==> src/rtl/mealy_code_lock_pkg.sv <==
// Shared definitions for the button-sequence code lock: FSM state encoding,
// press-classification codes and the code-entry width helper.
package mealy_code_lock_pkg;

  typedef enum logic [0:0] {
    ST_ARMED   = 1'b0,
    ST_LOCKOUT = 1'b1
  } state_e;

  // Classification of the button vector seen in one cycle
  localparam logic [1:0] PR_IDLE  = 2'd0;
  localparam logic [1:0] PR_VALID = 2'd1;
  localparam logic [1:0] PR_MULTI = 2'd2;

  // Width of one code entry; never narrower than one bit
  function automatic int unsigned btn_w(input int unsigned n);
    return (n <= 2) ? 1 : $clog2(n);
  endfunction

endpackage

==> src/rtl/mealy_code_lock_lock_timer.sv <==
// Down-counter used to time the lockout. Load sets CYC-1; it then counts down
// while enabled and sticks at zero, which is reported as expired.
module lock_timer #(
  parameter int unsigned CYC = 16
) (
  input  logic clk_i,
  input  logic reset_i,
  input  logic load_i,
  input  logic en_i,
  output logic expired_o
);

  localparam int unsigned CW = (CYC <= 2) ? 1 : $clog2(CYC);
  localparam logic [CW-1:0] LoadVal = CW'(CYC - 1);

  logic [CW-1:0] cnt_q, cnt_d;

  // Next count: load has priority, decrement stops at zero
  always_comb begin
    cnt_d = cnt_q;
    if (load_i) begin
      cnt_d = LoadVal;
    end else if (en_i && (cnt_q != '0)) begin
      cnt_d = cnt_q - 1'b1;
    end
  end

  // Count register with synchronous reset
  always_ff @(posedge clk_i) begin
    if (reset_i) begin
      cnt_q <= '0;
    end else begin
      cnt_q <= cnt_d;
    end
  end

  assign expired_o = (cnt_q == '0);

endmodule

==> src/rtl/mealy_code_lock.sv <==
// Mealy button-sequence lock. Counts correct presses against CODE, strobes z
// combinationally on the final correct press, counts consecutive failures and
// enters a timed lockout after MAX_FAIL of them.
module mealy_code_lock
  import mealy_code_lock_pkg::*;
#(
  parameter int unsigned NUM_BTN     = 2,
  parameter int unsigned CODE_LEN    = 4,
  parameter logic [CODE_LEN*btn_w(NUM_BTN)-1:0] CODE = 4'b1000,
  parameter int unsigned MAX_FAIL    = 3,
  parameter int unsigned LOCKOUT_CYC = 16
) (
  input  logic                            clk,
  input  logic                            reset,
  input  logic [NUM_BTN-1:0]              btn,
  output logic                            z,
  output logic                            locked,
  output logic [$clog2(CODE_LEN)-1:0]     progress,
  output logic [$clog2(MAX_FAIL+1)-1:0]   fail_count
);

  localparam int unsigned BTN_W = btn_w(NUM_BTN);
  localparam int unsigned PW    = $clog2(CODE_LEN);
  localparam int unsigned FW    = $clog2(MAX_FAIL + 1);
  localparam logic [PW-1:0] LastIdx = PW'(CODE_LEN - 1);
  localparam logic [FW-1:0] FailMax = FW'(MAX_FAIL);

  function automatic logic [BTN_W-1:0] code_entry(input logic [PW-1:0] idx);
    return CODE[idx*BTN_W +: BTN_W];
  endfunction

  function automatic logic [1:0] press_class(input logic [NUM_BTN-1:0] b);
    int unsigned n;
    n = 0;
    for (int i = 0; i < int'(NUM_BTN); i++) begin
      n = n + 32'(b[i]);
    end
    if (n == 0) return PR_IDLE;
    if (n == 1) return PR_VALID;
    return PR_MULTI;
  endfunction

  // Index of the highest set bit; only meaningful for a valid single press
  function automatic logic [BTN_W-1:0] press_idx(input logic [NUM_BTN-1:0] b);
    logic [BTN_W-1:0] idx;
    idx = '0;
    for (int i = 0; i < int'(NUM_BTN); i++) begin
      if (b[i]) idx = BTN_W'(i);
    end
    return idx;
  endfunction

  state_e        state_q, state_d;
  logic [PW-1:0] progress_q, progress_d;
  logic [FW-1:0] fail_q, fail_d;
  logic [1:0]    cls;
  logic [BTN_W-1:0] idx;
  logic          hit, first_hit, failed;
  logic          timer_load, timer_en, timer_expired;

  lock_timer #(
    .CYC(LOCKOUT_CYC)
  ) u_lock_timer (
    .clk_i    (clk),
    .reset_i  (reset),
    .load_i   (timer_load),
    .en_i     (timer_en),
    .expired_o(timer_expired)
  );

  // Next-state, counters and the Mealy unlock strobe
  always_comb begin
    state_d    = state_q;
    progress_d = progress_q;
    fail_d     = fail_q;
    z          = 1'b0;
    timer_load = 1'b0;
    timer_en   = 1'b0;
    failed     = 1'b0;
    cls        = press_class(btn);
    idx        = press_idx(btn);
    hit        = (cls == PR_VALID) && (idx == code_entry(progress_q));
    first_hit  = (cls == PR_VALID) && (idx == code_entry('0));

    unique case (state_q)
      ST_ARMED: begin
        unique case (cls)
          PR_IDLE:  ;
          PR_VALID: failed = !hit;
          PR_MULTI: failed = 1'b1;
          default:  failed = 1'b1;
        endcase
        if (hit) begin
          if (progress_q == LastIdx) begin
            // Final correct press wins over any pending failure count
            z          = 1'b1;
            progress_d = '0;
            fail_d     = '0;
          end else begin
            progress_d = progress_q + 1'b1;
          end
        end else if (failed) begin
          // A wrong press may itself be a correct first entry
          progress_d = first_hit ? PW'(1) : '0;
          if (fail_q != FailMax) fail_d = fail_q + 1'b1;
          if ((fail_q + 1'b1) == FailMax) begin
            state_d    = ST_LOCKOUT;
            timer_load = 1'b1;
            progress_d = '0;
          end
        end
      end
      ST_LOCKOUT: begin
        timer_en = 1'b1;
        if (timer_expired) begin
          state_d    = ST_ARMED;
          fail_d     = '0;
          progress_d = '0;
        end
      end
      default: state_d = ST_ARMED;
    endcase

    if (reset) z = 1'b0;
  end

  // State and counter registers with synchronous reset
  always_ff @(posedge clk) begin
    if (reset) begin
      state_q    <= ST_ARMED;
      progress_q <= '0;
      fail_q     <= '0;
    end else begin
      state_q    <= state_d;
      progress_q <= progress_d;
      fail_q     <= fail_d;
    end
  end

  assign locked     = (state_q == ST_LOCKOUT);
  assign progress   = progress_q;
  assign fail_count = fail_q;

endmodule

==> config.mk <==
export PLATFORM = asap7
export DESIGN_NAME = mealy_code_lock
export DESIGN_NICKNAME = d
export VERILOG_FILES = /design/src/rtl/mealy_code_lock_pkg.sv /design/src/rtl/mealy_code_lock_lock_timer.sv /design/src/rtl/mealy_code_lock.sv
export SDC_FILE = /design/constraint.sdc
export NUM_CORES = 1
export LEC_CHECK = 0
export BUFFER_PORTS_ARGS = -buffer_cell BUFx2_ASAP7_75t_R
export CAP_MARGIN = 20
export CORE_AREA = 1 1 5.1 5.3
export CORNER = BC
export DETAILED_ROUTE_END_ITERATION = 8
export DIE_AREA = 0 0 6.1 6.3
export PLACE_DENSITY_LB_ADDON = 0.15
export SLEW_MARGIN = 20
export SYNTH_ARGS = -nofsm -noshare
export SYNTH_HDL_FRONTEND = slang
export SYNTH_HIERARCHICAL = 1
export SYNTH_MINIMUM_KEEP_SIZE = 0
export SYNTH_SLANG_ARGS = --single-unit
==> constraint.sdc <==
# times in ps, capacitances in fF
create_clock -name clk -period 210 [get_ports clk]
set_input_delay 21 -clock clk [delete_from_list [all_inputs] [get_ports clk]]
set_output_delay 21 -clock clk [all_outputs]
set_load 10 [all_outputs]
==> flow_summary.ini, run 1 <==
[pwr]
intPower_mw = 0.1117
swShare = 0.3140
p_sw_mw = 0.05114
power_mw = 0.1629
p_leak_nw = 5.125
p_per_area_nw_per_um2 = 17620
combPwrFrac = 0.235
sequentialPowerShare = 0.470
p_clk_frac = 0.295
ir_drop_v = 0.003572

[sta]
hold_viol = 0
clock_skew_ps = 1.661
rsz0062_at_grt = false
hold_slack_ps = 5.073
timing.final.ws_setup_ps = 32.74
setup_viol = 0
final.setup.tns_ps = 0
drv_slew = 0
tightest_slew_ps = 57.69
maxSlewHeadroom = 0.8197
min_period_ps = 177.3
max_clock_freq_mhz = 5642
post-route-period-util = 0.8441

[setup_path]
end_kind = flop
crit_start = progress[0]$_SDFFE_PP0P_
rr_endpoint = u_lock_timer/cnt_q[0]$_SDFFE_PP0P_
crit_end = u_lock_timer/cnt_q[0]$_SDFFE_PP0P_
cpPeakStageDelay_ps = 53
crit_type = reg -> reg
r2r_start = progress[0]$_SDFFE_PP0P_
path_max_fanout = 6
startpoint_type = flop
reg2reg_depth = 6
crit_required_ps = 231
slowest_stage = DFFHQNx1
reg2reg_slack_ps = 33
cp_data_arrival_time_ps = 198
path_cells = OA21x2, AO21x1, AND4x2, INVx1, OA211x2, NOR2x2

[drt]
finalWirelength_um = 126
drc_errors = 0
drtAntennaViolNets = 0
initialDrtViolationCount = 20
avgViaCountPerCell = 5.573
drt_pass1_iterations = 2
dr_total_vias = 574
routedWlPerCell_um = 1.223

[place]
dp.cells = 99
gp_congestion = 0.4906
place_area_um2 = 8.952
hpwl_um = 99.60
portBuffers = 9
place_ws_ps = 30.65

[clock_network]
root_buffer = BUFx2
cts_resized = 0
htree_num_levels = 1
clock_latency_ps = 28
cts_hold_buf = 0
numCtsBuffers = 3
cts_num_sinks = 9
cts_setup_buffers = 0
cts_tree = done
clk_pin_slew_ps = 14
cts.path.max_buffers = 2

[floorplan]
fp.dieArea_um2 = 38.43
ioPinCount = 10
fp-row-count = 15
dieWidth_um = 6.100
core_um2 = 16.40
die-height_um = 6.300
initial_utilization = 0.4649

[synth]
synth_area_um2 = 7.625
yosys.area.top_type = DFFHQNx1
netlist.area_leader.share = 0.3442
syn-num-nets = 65
ys_types = 22
async_flop_share = 0
synth_cells = 61
synth_ff_type = DFFHQNx1
syn_avg_cell_area_um2 = 0.1250
ys_ff_latch = 9
yosysMostFrequentCell = INVx1
synthTopCellsByArea = DFFHQNx1 (34%), INVx1 (6.3%), OA211x2 (6.1%), AO21x1 (5.7%), OA21x2 (5.4%)
yosys_warnings = 33
synth_commonest_cells = INVx1 (11), DFFHQNx1 (9), AO21x1 (5)
seq_area_frac_synth = 0.3442

[final_layout]
fin_cells = 103
drive_gt1_frac = 0.3836
nNetsFinal = 78
area_growth_pct = 21.23
antennaDiodeCount = 0
stdcell_area_um2 = 9.244
utilization = 0.5636

[global_routing]
grt_max_degree = 10
track_usage = 0.04445
grt-ovfl-total = 0
grt_pass1_vias = 553
grt_pass1_wl_um = 224

[min_path]
whs_path_depth = 2
hold_class = in -> reg

[outcome]
status = finished clean

[job]
drv_cap = 0
[worst max-delay path: cells and delay by family, from the launching register on]
kind / cells / cell delay [ps]
buffers and inverters: 1 / 14
AOI/OAI and AO/OA: 3 / 68
DFF: 1 / 53
and+or+nand+nor: 2 / 35
[registers in the layout, indices dropped and copies added, names as in the netlist]
signal	cells
u_lock_timer/cnt_q	4
fail_count	2
progress	2
locked	1
[layer usage]
| metal | track usage | wire [um] | up-vias | share of wire |
|---|---|---|---|---|
| M7 | 0 | 0 | - | 0 |
| M1 | - | - | 238 | - |
| M5 | 0.01088 | 3 | 0 | 0.024 |
| M4 | 0.02752 | 11 | 6 | 0.087 |
| M6 | 0 | 0 | 0 | 0 |
| M2 | 0.1036 | 53 | 304 | 0.42 |
| M3 | 0.07811 | 56 | 26 | 0.44 |
[how the worst min path moves through the flow]
stage,from,to,slack (ps)
5_1_grt,reset,u_lock_timer/cnt_q[3]$_SDFFE_PP0P_,5
3_3_place_gp,reset,u_lock_timer/cnt_q[3]$_SDFFE_PP0P_,37
6_report,reset,u_lock_timer/cnt_q[3]$_SDFFE_PP0P_,5
3_5_place_dp,reset,u_lock_timer/cnt_q[3]$_SDFFE_PP0P_,37
2_1_floorplan,reset,u_lock_timer/cnt_q[3]$_SDFFE_PP0P_,16
4_1_cts,reset,u_lock_timer/cnt_q[3]$_SDFFE_PP0P_,5
[final cells by class]
cell class,instances,area [um^2]
Sequential cell,9,2.624
Fill cell,104,7.159
Timing Repair Buffer,10,0.7436
Clock buffer,4,0.2916
Multi-Input combinational cell,38,4.170
Tap cell,30,0.8748
Inverter,12,0.5395
[power by group through the flow]
stage / Sequential [mW] / Clock (mW) / Combinational (mW)
2_1_floorplan: 0.0774 / 0 / 0.0328
3_3_place_gp: 0.0787 / 0 / 0.0386
3_5_place_dp: 0.0787 / 0 / 0.0382
4_1_cts: 0.0766 / 0.0486 / 0.0384
5_1_grt: 0.0769 / 0.0503 / 0.0398
6_report: 0.0766 / 0.0480 / 0.0383
[cell usage in the layout, fill, tap and decap left out]
cell type	Yosys	routed
AOI211x1	2	2
OR3x1	1	1
AO32x1	1	1
BUFx2	0	13
AND5x1	1	1
BUFx3	0	1
NAND2x1	3	3
AO21x1	5	5
AND3x1	3	3
NOR2x2	1	1
AOI21x1	2	2
INVx1	11	11
OA211x2	4	4
AND4x1	1	1
AND4x2	2	2
AO31x2	1	1
OAI21x1	3	3
OR2x2	1	1
OA21x2	4	4
DFFHQNx1	9	9
NOR2x1	2	2
INVx2	1	1
OR4x1	1	1
[cell families (layout without fill, tap and decap cells)]
family	Yosys count	after routing	synth area share
flip-flops	9	9	0.3442
AO/OA/AOI/OAI	22	22	0.3403
AND/OR/NAND/NOR	16	16	0.2065
buffers and inverters	14	26	0.1090
(Power assumes the default switching activity.)
==> run 2, diff against run 1 <==
Settings changed: ABC_AREA set to 1, CORE_AREA 1 1 5.1 5.3 to not set, CORE_MARGIN set to 1, CORE_UTILIZATION set to 50, DIE_AREA 0 0 6.1 6.3 to not set.
Clock period 210 ps to 147 ps, I/O delays scaled along.
==> flow_summary.ini, run 2 <==
[global_routing]
grt.busiest_layer = M2
m4_usage = 0.02525
use_m3 = 0.1289
grt_pass1_wl_um = 334
grt_pass1_vias = 814
grt.m2_usage = 0.1381
track_usage = 0.06337
grt_max_degree = 8
grt-ovfl-total = 0

[floorplan]
fp.dieArea_um2 = 41.17
dieWidth_um = 6.416
core_um2 = 18.90
initial_utilization = 0.5162
fp-row-count = 16
ioPinCount = 10
die-height_um = 6.416

[sta]
hold_viol = 0
tightest_slew_ps = 34.71
drv_slew = 0
timing.final.ws_setup_ps = -15.00
post-route-period-util = 1.102
max_clock_freq_mhz = 6173
rsz0062_at_grt = true
clock_skew_ps = 1.391
maxSlewHeadroom = 0.8915
final.setup.tns_ps = -48.20
setup_viol = 6
min_period_ps = 162.0

[drt]
routedWlPerCell_um = 1.272
wl_m2_um = 79
dr_wl_m3_um = 93
drtAntennaViolNets = 0
dr_total_vias = 789
drc_errors = 0
drt_pass1_iterations = 2
m4_length_um = 14
finalWirelength_um = 192
avgViaCountPerCell = 5.225
initialDrtViolationCount = 15

[pwr]
p_leak_nw = 11.32
p_sw_mw = 0.09393
sequentialPowerShare = 0.387
combPwrFrac = 0.351
power_mw = 0.2721
p_clk_frac = 0.261
ir_drop_v = 0.006790
intPower_mw = 0.1781
swShare = 0.3453
p_per_area_nw_per_um2 = 18920

[setup_path]
end_kind = output port
startpoint_type = flop
crit_path_frequent_cell = BUFx6f
path_cells = NOR2x2, BUFx6f, AND4x2, BUFx6f
crit_type = reg -> out
cp_data_arrival_time_ps = 147
slowest_stage = DFFHQNx2
cpPeakStageDelay_ps = 47
path_max_fanout = 2
crit_required_ps = 132

[clock_network]
clock_latency_ps = 29
htree_num_levels = 1
cts.path.max_buffers = 2
cts_tree = done
cts_num_sinks = 9
clk_pin_slew_ps = 14
root_buffer = BUFx2
numCtsBuffers = 3

[final_layout]
area_growth_pct = 47.38
layout_commonest_cell = BUFx3
antennaDiodeCount = 0
layout_common_cells = BUFx3 (21), AOI21x1 (13), BUFx2 (10), INVx2 (8), NAND2x1 (8)
stdcell_area_um2 = 14.38
drive_gt1_frac = 0.5378
largest_register_ffs = 4
largest-register = u_lock_timer/cnt_q
nNetsFinal = 124

[synth]
syn-num-nets = 86
syn_avg_cell_area_um2 = 0.1190
synthTopCellsByArea = DFFHQNx1 (27%), AOI21x1 (16%), NAND2x1 (7.2%), NOR2x1 (7.2%), OAI21x1 (6.0%)
yosys.area.top_type = DFFHQNx1
synth_ff_type = DFFHQNx1
seq_area_frac_synth = 0.2691
synth_cells = 82
yosysMostFrequentCell = AOI21x1
async_flop_share = 0
yosys_warnings = 33
ys_ff_latch = 9
netlist.area_leader.share = 0.2691
ys_types = 22
synth_commonest_cells = AOI21x1 (13), DFFHQNx1 (9), INVx1 (9)
synth_area_um2 = 9.754

[job]
drv_cap = 0

[outcome]
violations = setup timing
status = complete, but fails checks

[place]
place_ws_ps = -7.416
place_area_um2 = 12.79
gp_congestion = 0.4808
portBuffers = 9
hpwl_um = 139.9

[min_path]
hold_class = in -> reg
## run 2: repair_timing
action | 4_1_cts | 5_1_grt
endpoints found under the setup margin | 4 | 10
setup buffers | 7 | 2
pin swaps | 5 | 4
hold buffers | 0 | 0
resized for setup | 8 | 5
## run 2: layer usage
| layer | vias up | share of wire |
|---|---|---|
| M1 | 335 | - |
| M2 | 411 | 0.41 |
| M4 | 9 | 0.073 |
| M6 | 0 | 0 |
| M5 | 0 | 0.021 |
| M7 | - | 0 |
| M3 | 34 | 0.48 |
## run 2: path summary, 6_finish.rpt
| kind | startpoint | endpoint | slack, ps | depth (start not counted) |
|---|---|---|---|---|
| max | progress[0]$_SDFFE_PP0P_ | z | -15 | 4 |
| min reg2reg | fail_count[1]$_SDFFE_PP0P_ | fail_count[1]$_SDFFE_PP0P_ | 51 | 2 |
| max reg2reg | progress[0]$_SDFFE_PP0P_ | u_lock_timer/cnt_q[2]$_SDFFE_PP0P_ | -10 | 9 |
| min | reset | u_lock_timer/cnt_q[1]$_SDFFE_PP0P_ | 9 | 3 |
## run 2: critical path, delay by kind of cell, from the launching register on
| kind | cells | cell delay [ps] |
|---|---|---|
| DFF | 1 | 47 |
| and+or+nand+nor | 2 | 39 |
| buffers and inverters | 2 | 31 |
## run 2: kinds of logic (layout without fill, tap and decap cells)
logic type,Yosys count,after routing,share of synthesized area
AND/OR/NAND/NOR,32,32,0.3543
AO/OA/AOI/OAI,23,23,0.2676
flip-flops,9,9,0.2691
buffers and inverters,18,55,0.1091
## run 2: cell type report
| cell class | instances | area [um^2] |
|---|---|---|
| Fill cell | 99 | 4.520 |
| Clock buffer | 4 | 0.2916 |
| Multi-Input combinational cell | 55 | 6.240 |
| Timing Repair Buffer | 34 | 3.295 |
| Inverter | 17 | 0.9623 |
| Tap cell | 32 | 0.9331 |
| Sequential cell | 9 | 2.654 |
## run 2: metrics by stage
step	std cells	util	hold slack, ps
after floorplan	82	-	9.434
after global placement	138	0.6767	41.09
after detailed placement	138	0.6767	40.97
after CTS	149	0.7415	8.943
after global routing	151	0.7608	9.242
final	151	0.7608	8.812
## run 2: power by group through the flow
stage               clock network, mW  logic [mW]  registers [mW]
floorplan                           0      0.0593           0.111
global placement                    0      0.0870           0.108
detailed placement                  0      0.0874           0.108
CTS                            0.0703      0.0917           0.105
global route                   0.0741      0.0991           0.106
finish                         0.0711      0.0956           0.105
==> run 3, diff against run 2 <==
Settings changed: SETUP_SLACK_MARGIN set to 10.0.
==> flow_summary.ini, run 3 (synthesis results as in run 2) <==
[setup_path]
path_cells = NOR2x2, BUFx6f, AND4x2, BUFx6f
cpPeakStageDelay_ps = 47
cp_data_arrival_time_ps = 147
slowest_stage = DFFHQNx2
crit_type = reg -> out
crit_path_frequent_cell = BUFx6f
crit_required_ps = 132
path_max_fanout = 2
end_kind = output port
startpoint_type = flop

[pwr]
intPower_mw = 0.1814
swShare = 0.3460
p_per_area_nw_per_um2 = 18560
ir_drop_v = 0.006016
p_clk_frac = 0.258
p_sw_mw = 0.09597
sequentialPowerShare = 0.380
combPwrFrac = 0.362
p_leak_nw = 12.18
power_mw = 0.2774

[global_routing]
grt_pass1_vias = 862
grt_pass1_wl_um = 343
grt-ovfl-total = 0
track_usage = 0.06584
grt_max_degree = 8

[clock_network]
clk_pin_slew_ps = 15
clock_latency_ps = 30
cts_hold_buf = 0
htree_num_levels = 1
cts_tree = done
root_buffer = BUFx2
numCtsBuffers = 3
cts.path.max_buffers = 2
cts_num_sinks = 9

[drt]
finalWirelength_um = 198
dr_total_vias = 817
wl_m2_um = 73
m4_length_um = 16
avgViaCountPerCell = 5.340
initialDrtViolationCount = 13
dr_wl_m3_um = 103
drtAntennaViolNets = 0
routedWlPerCell_um = 1.294
drc_errors = 0
drt_pass1_iterations = 3

[final_layout]
stdcell_area_um2 = 14.94
fin_cells = 153
largest-register = u_lock_timer/cnt_q
nNetsFinal = 126
layout_common_cells = BUFx3 (22), AOI21x1 (13), BUFx6f (9), NAND2x1 (8), BUFx2 (8)
antennaDiodeCount = 0
drive_gt1_frac = 0.5537
nFillCells = 91
area_growth_pct = 53.21
utilization = 0.7909
largest_register_ffs = 4
layout_commonest_cell = BUFx3

[sta]
drv_slew = 0
hold_slack_ps = 8.317
hold_viol = 0
timing.final.ws_setup_ps = -14.77
tightest_slew_ps = 34.82
max_clock_freq_mhz = 6181
rsz0062_at_grt = true
setup_viol = 6
clock_skew_ps = 2.144
min_period_ps = 161.8
maxSlewHeadroom = 0.8912
post-route-period-util = 1.101

[floorplan]
fp.dieArea_um2 = 41.17
core_um2 = 18.90
dieWidth_um = 6.416
ioPinCount = 10
initial_utilization = 0.5162
die-height_um = 6.416
fp-row-count = 16

[place]
hpwl_um = 139.9
portBuffers = 9
place_area_um2 = 12.79
gp_congestion = 0.4808
dp.cells = 138

[min_path]
hold_class = in -> reg

[outcome]
violations = setup timing
status = complete, but fails checks

[job]
drv_cap = 0
run 3: changes by cell type in the layout (fill, tap and decap cells not counted), sizes merged:
cell / previous run / this run
BUF: 38 / 40
run 3: through the flow:
step | TNS [ps] | worst slack (ps)
2_1_floorplan | -69.26 | -17.36
3_3_place_gp | -11.91 | -5.262
3_5_place_dp | -18.34 | -7.416
4_1_cts | -50.67 | -13.85
5_1_grt | -82.94 | -18.46
6_report | -57.37 | -14.77
run 3: power groups by stage:
stage	Combinational, mW	Sequential [mW]	Clock (mW)
finish	0.100	0.105	0.0714
detailed placement	0.0874	0.108	0
floorplan	0.0593	0.111	0
global route	0.104	0.106	0.0748
CTS	0.0979	0.105	0.0703
global placement	0.0870	0.108	0
run 3: path summary, 6_finish.rpt:
kind,startpoint,endpoint,slack (ps),depth (start not counted)
worst max register to register,progress[0]$_SDFFE_PP0P_,u_lock_timer/cnt_q[2]$_SDFFE_PP0P_,-13,9
worst max-delay path,progress[0]$_SDFFE_PP0P_,z,-15,4
worst min-delay path,reset,locked$_SDFF_PP0_,8,3
worst min register to register,fail_count[1]$_SDFFE_PP0P_,fail_count[1]$_SDFFE_PP0P_,51,2
run 3: critical path: cells and delay by family (launching register included):
| family | cells | cell delay [ps] |
|---|---|---|
| flip-flops | 1 | 47 |
| AND/OR/NAND/NOR | 2 | 38 |
| buffers and inverters | 2 | 31 |
run 3: what timing repair did:
item / in CTS / in global routing
setup buffers: 11 / 2
endpoints found under the setup margin: 11 / 14
pin swaps: 5 / 4
resized for setup: 20 / 9
run 3: layer usage:
layer  share of wire  vias to the layer above  global-route usage
M3              0.52                       29              0.1435
M6                 0                        0                   0
M1                 -                      339                   -
M7                 0                        -                   0
M2              0.37                      438              0.1281
M4             0.081                       11             0.02929
M5             0.020                        0             0.01760
run 3: cell type report:
| cell class | instances | area [um^2] | area share |
|---|---|---|---|
| Clock buffer | 4 | 0.2916 | 0.01951 |
| Inverter | 17 | 1.021 | 0.06829 |
| Multi-Input combinational cell | 55 | 6.255 | 0.4185 |
| Sequential cell | 9 | 2.654 | 0.1776 |
| Tap cell | 32 | 0.9331 | 0.06244 |
| Timing Repair Buffer | 36 | 3.791 | 0.2537 |
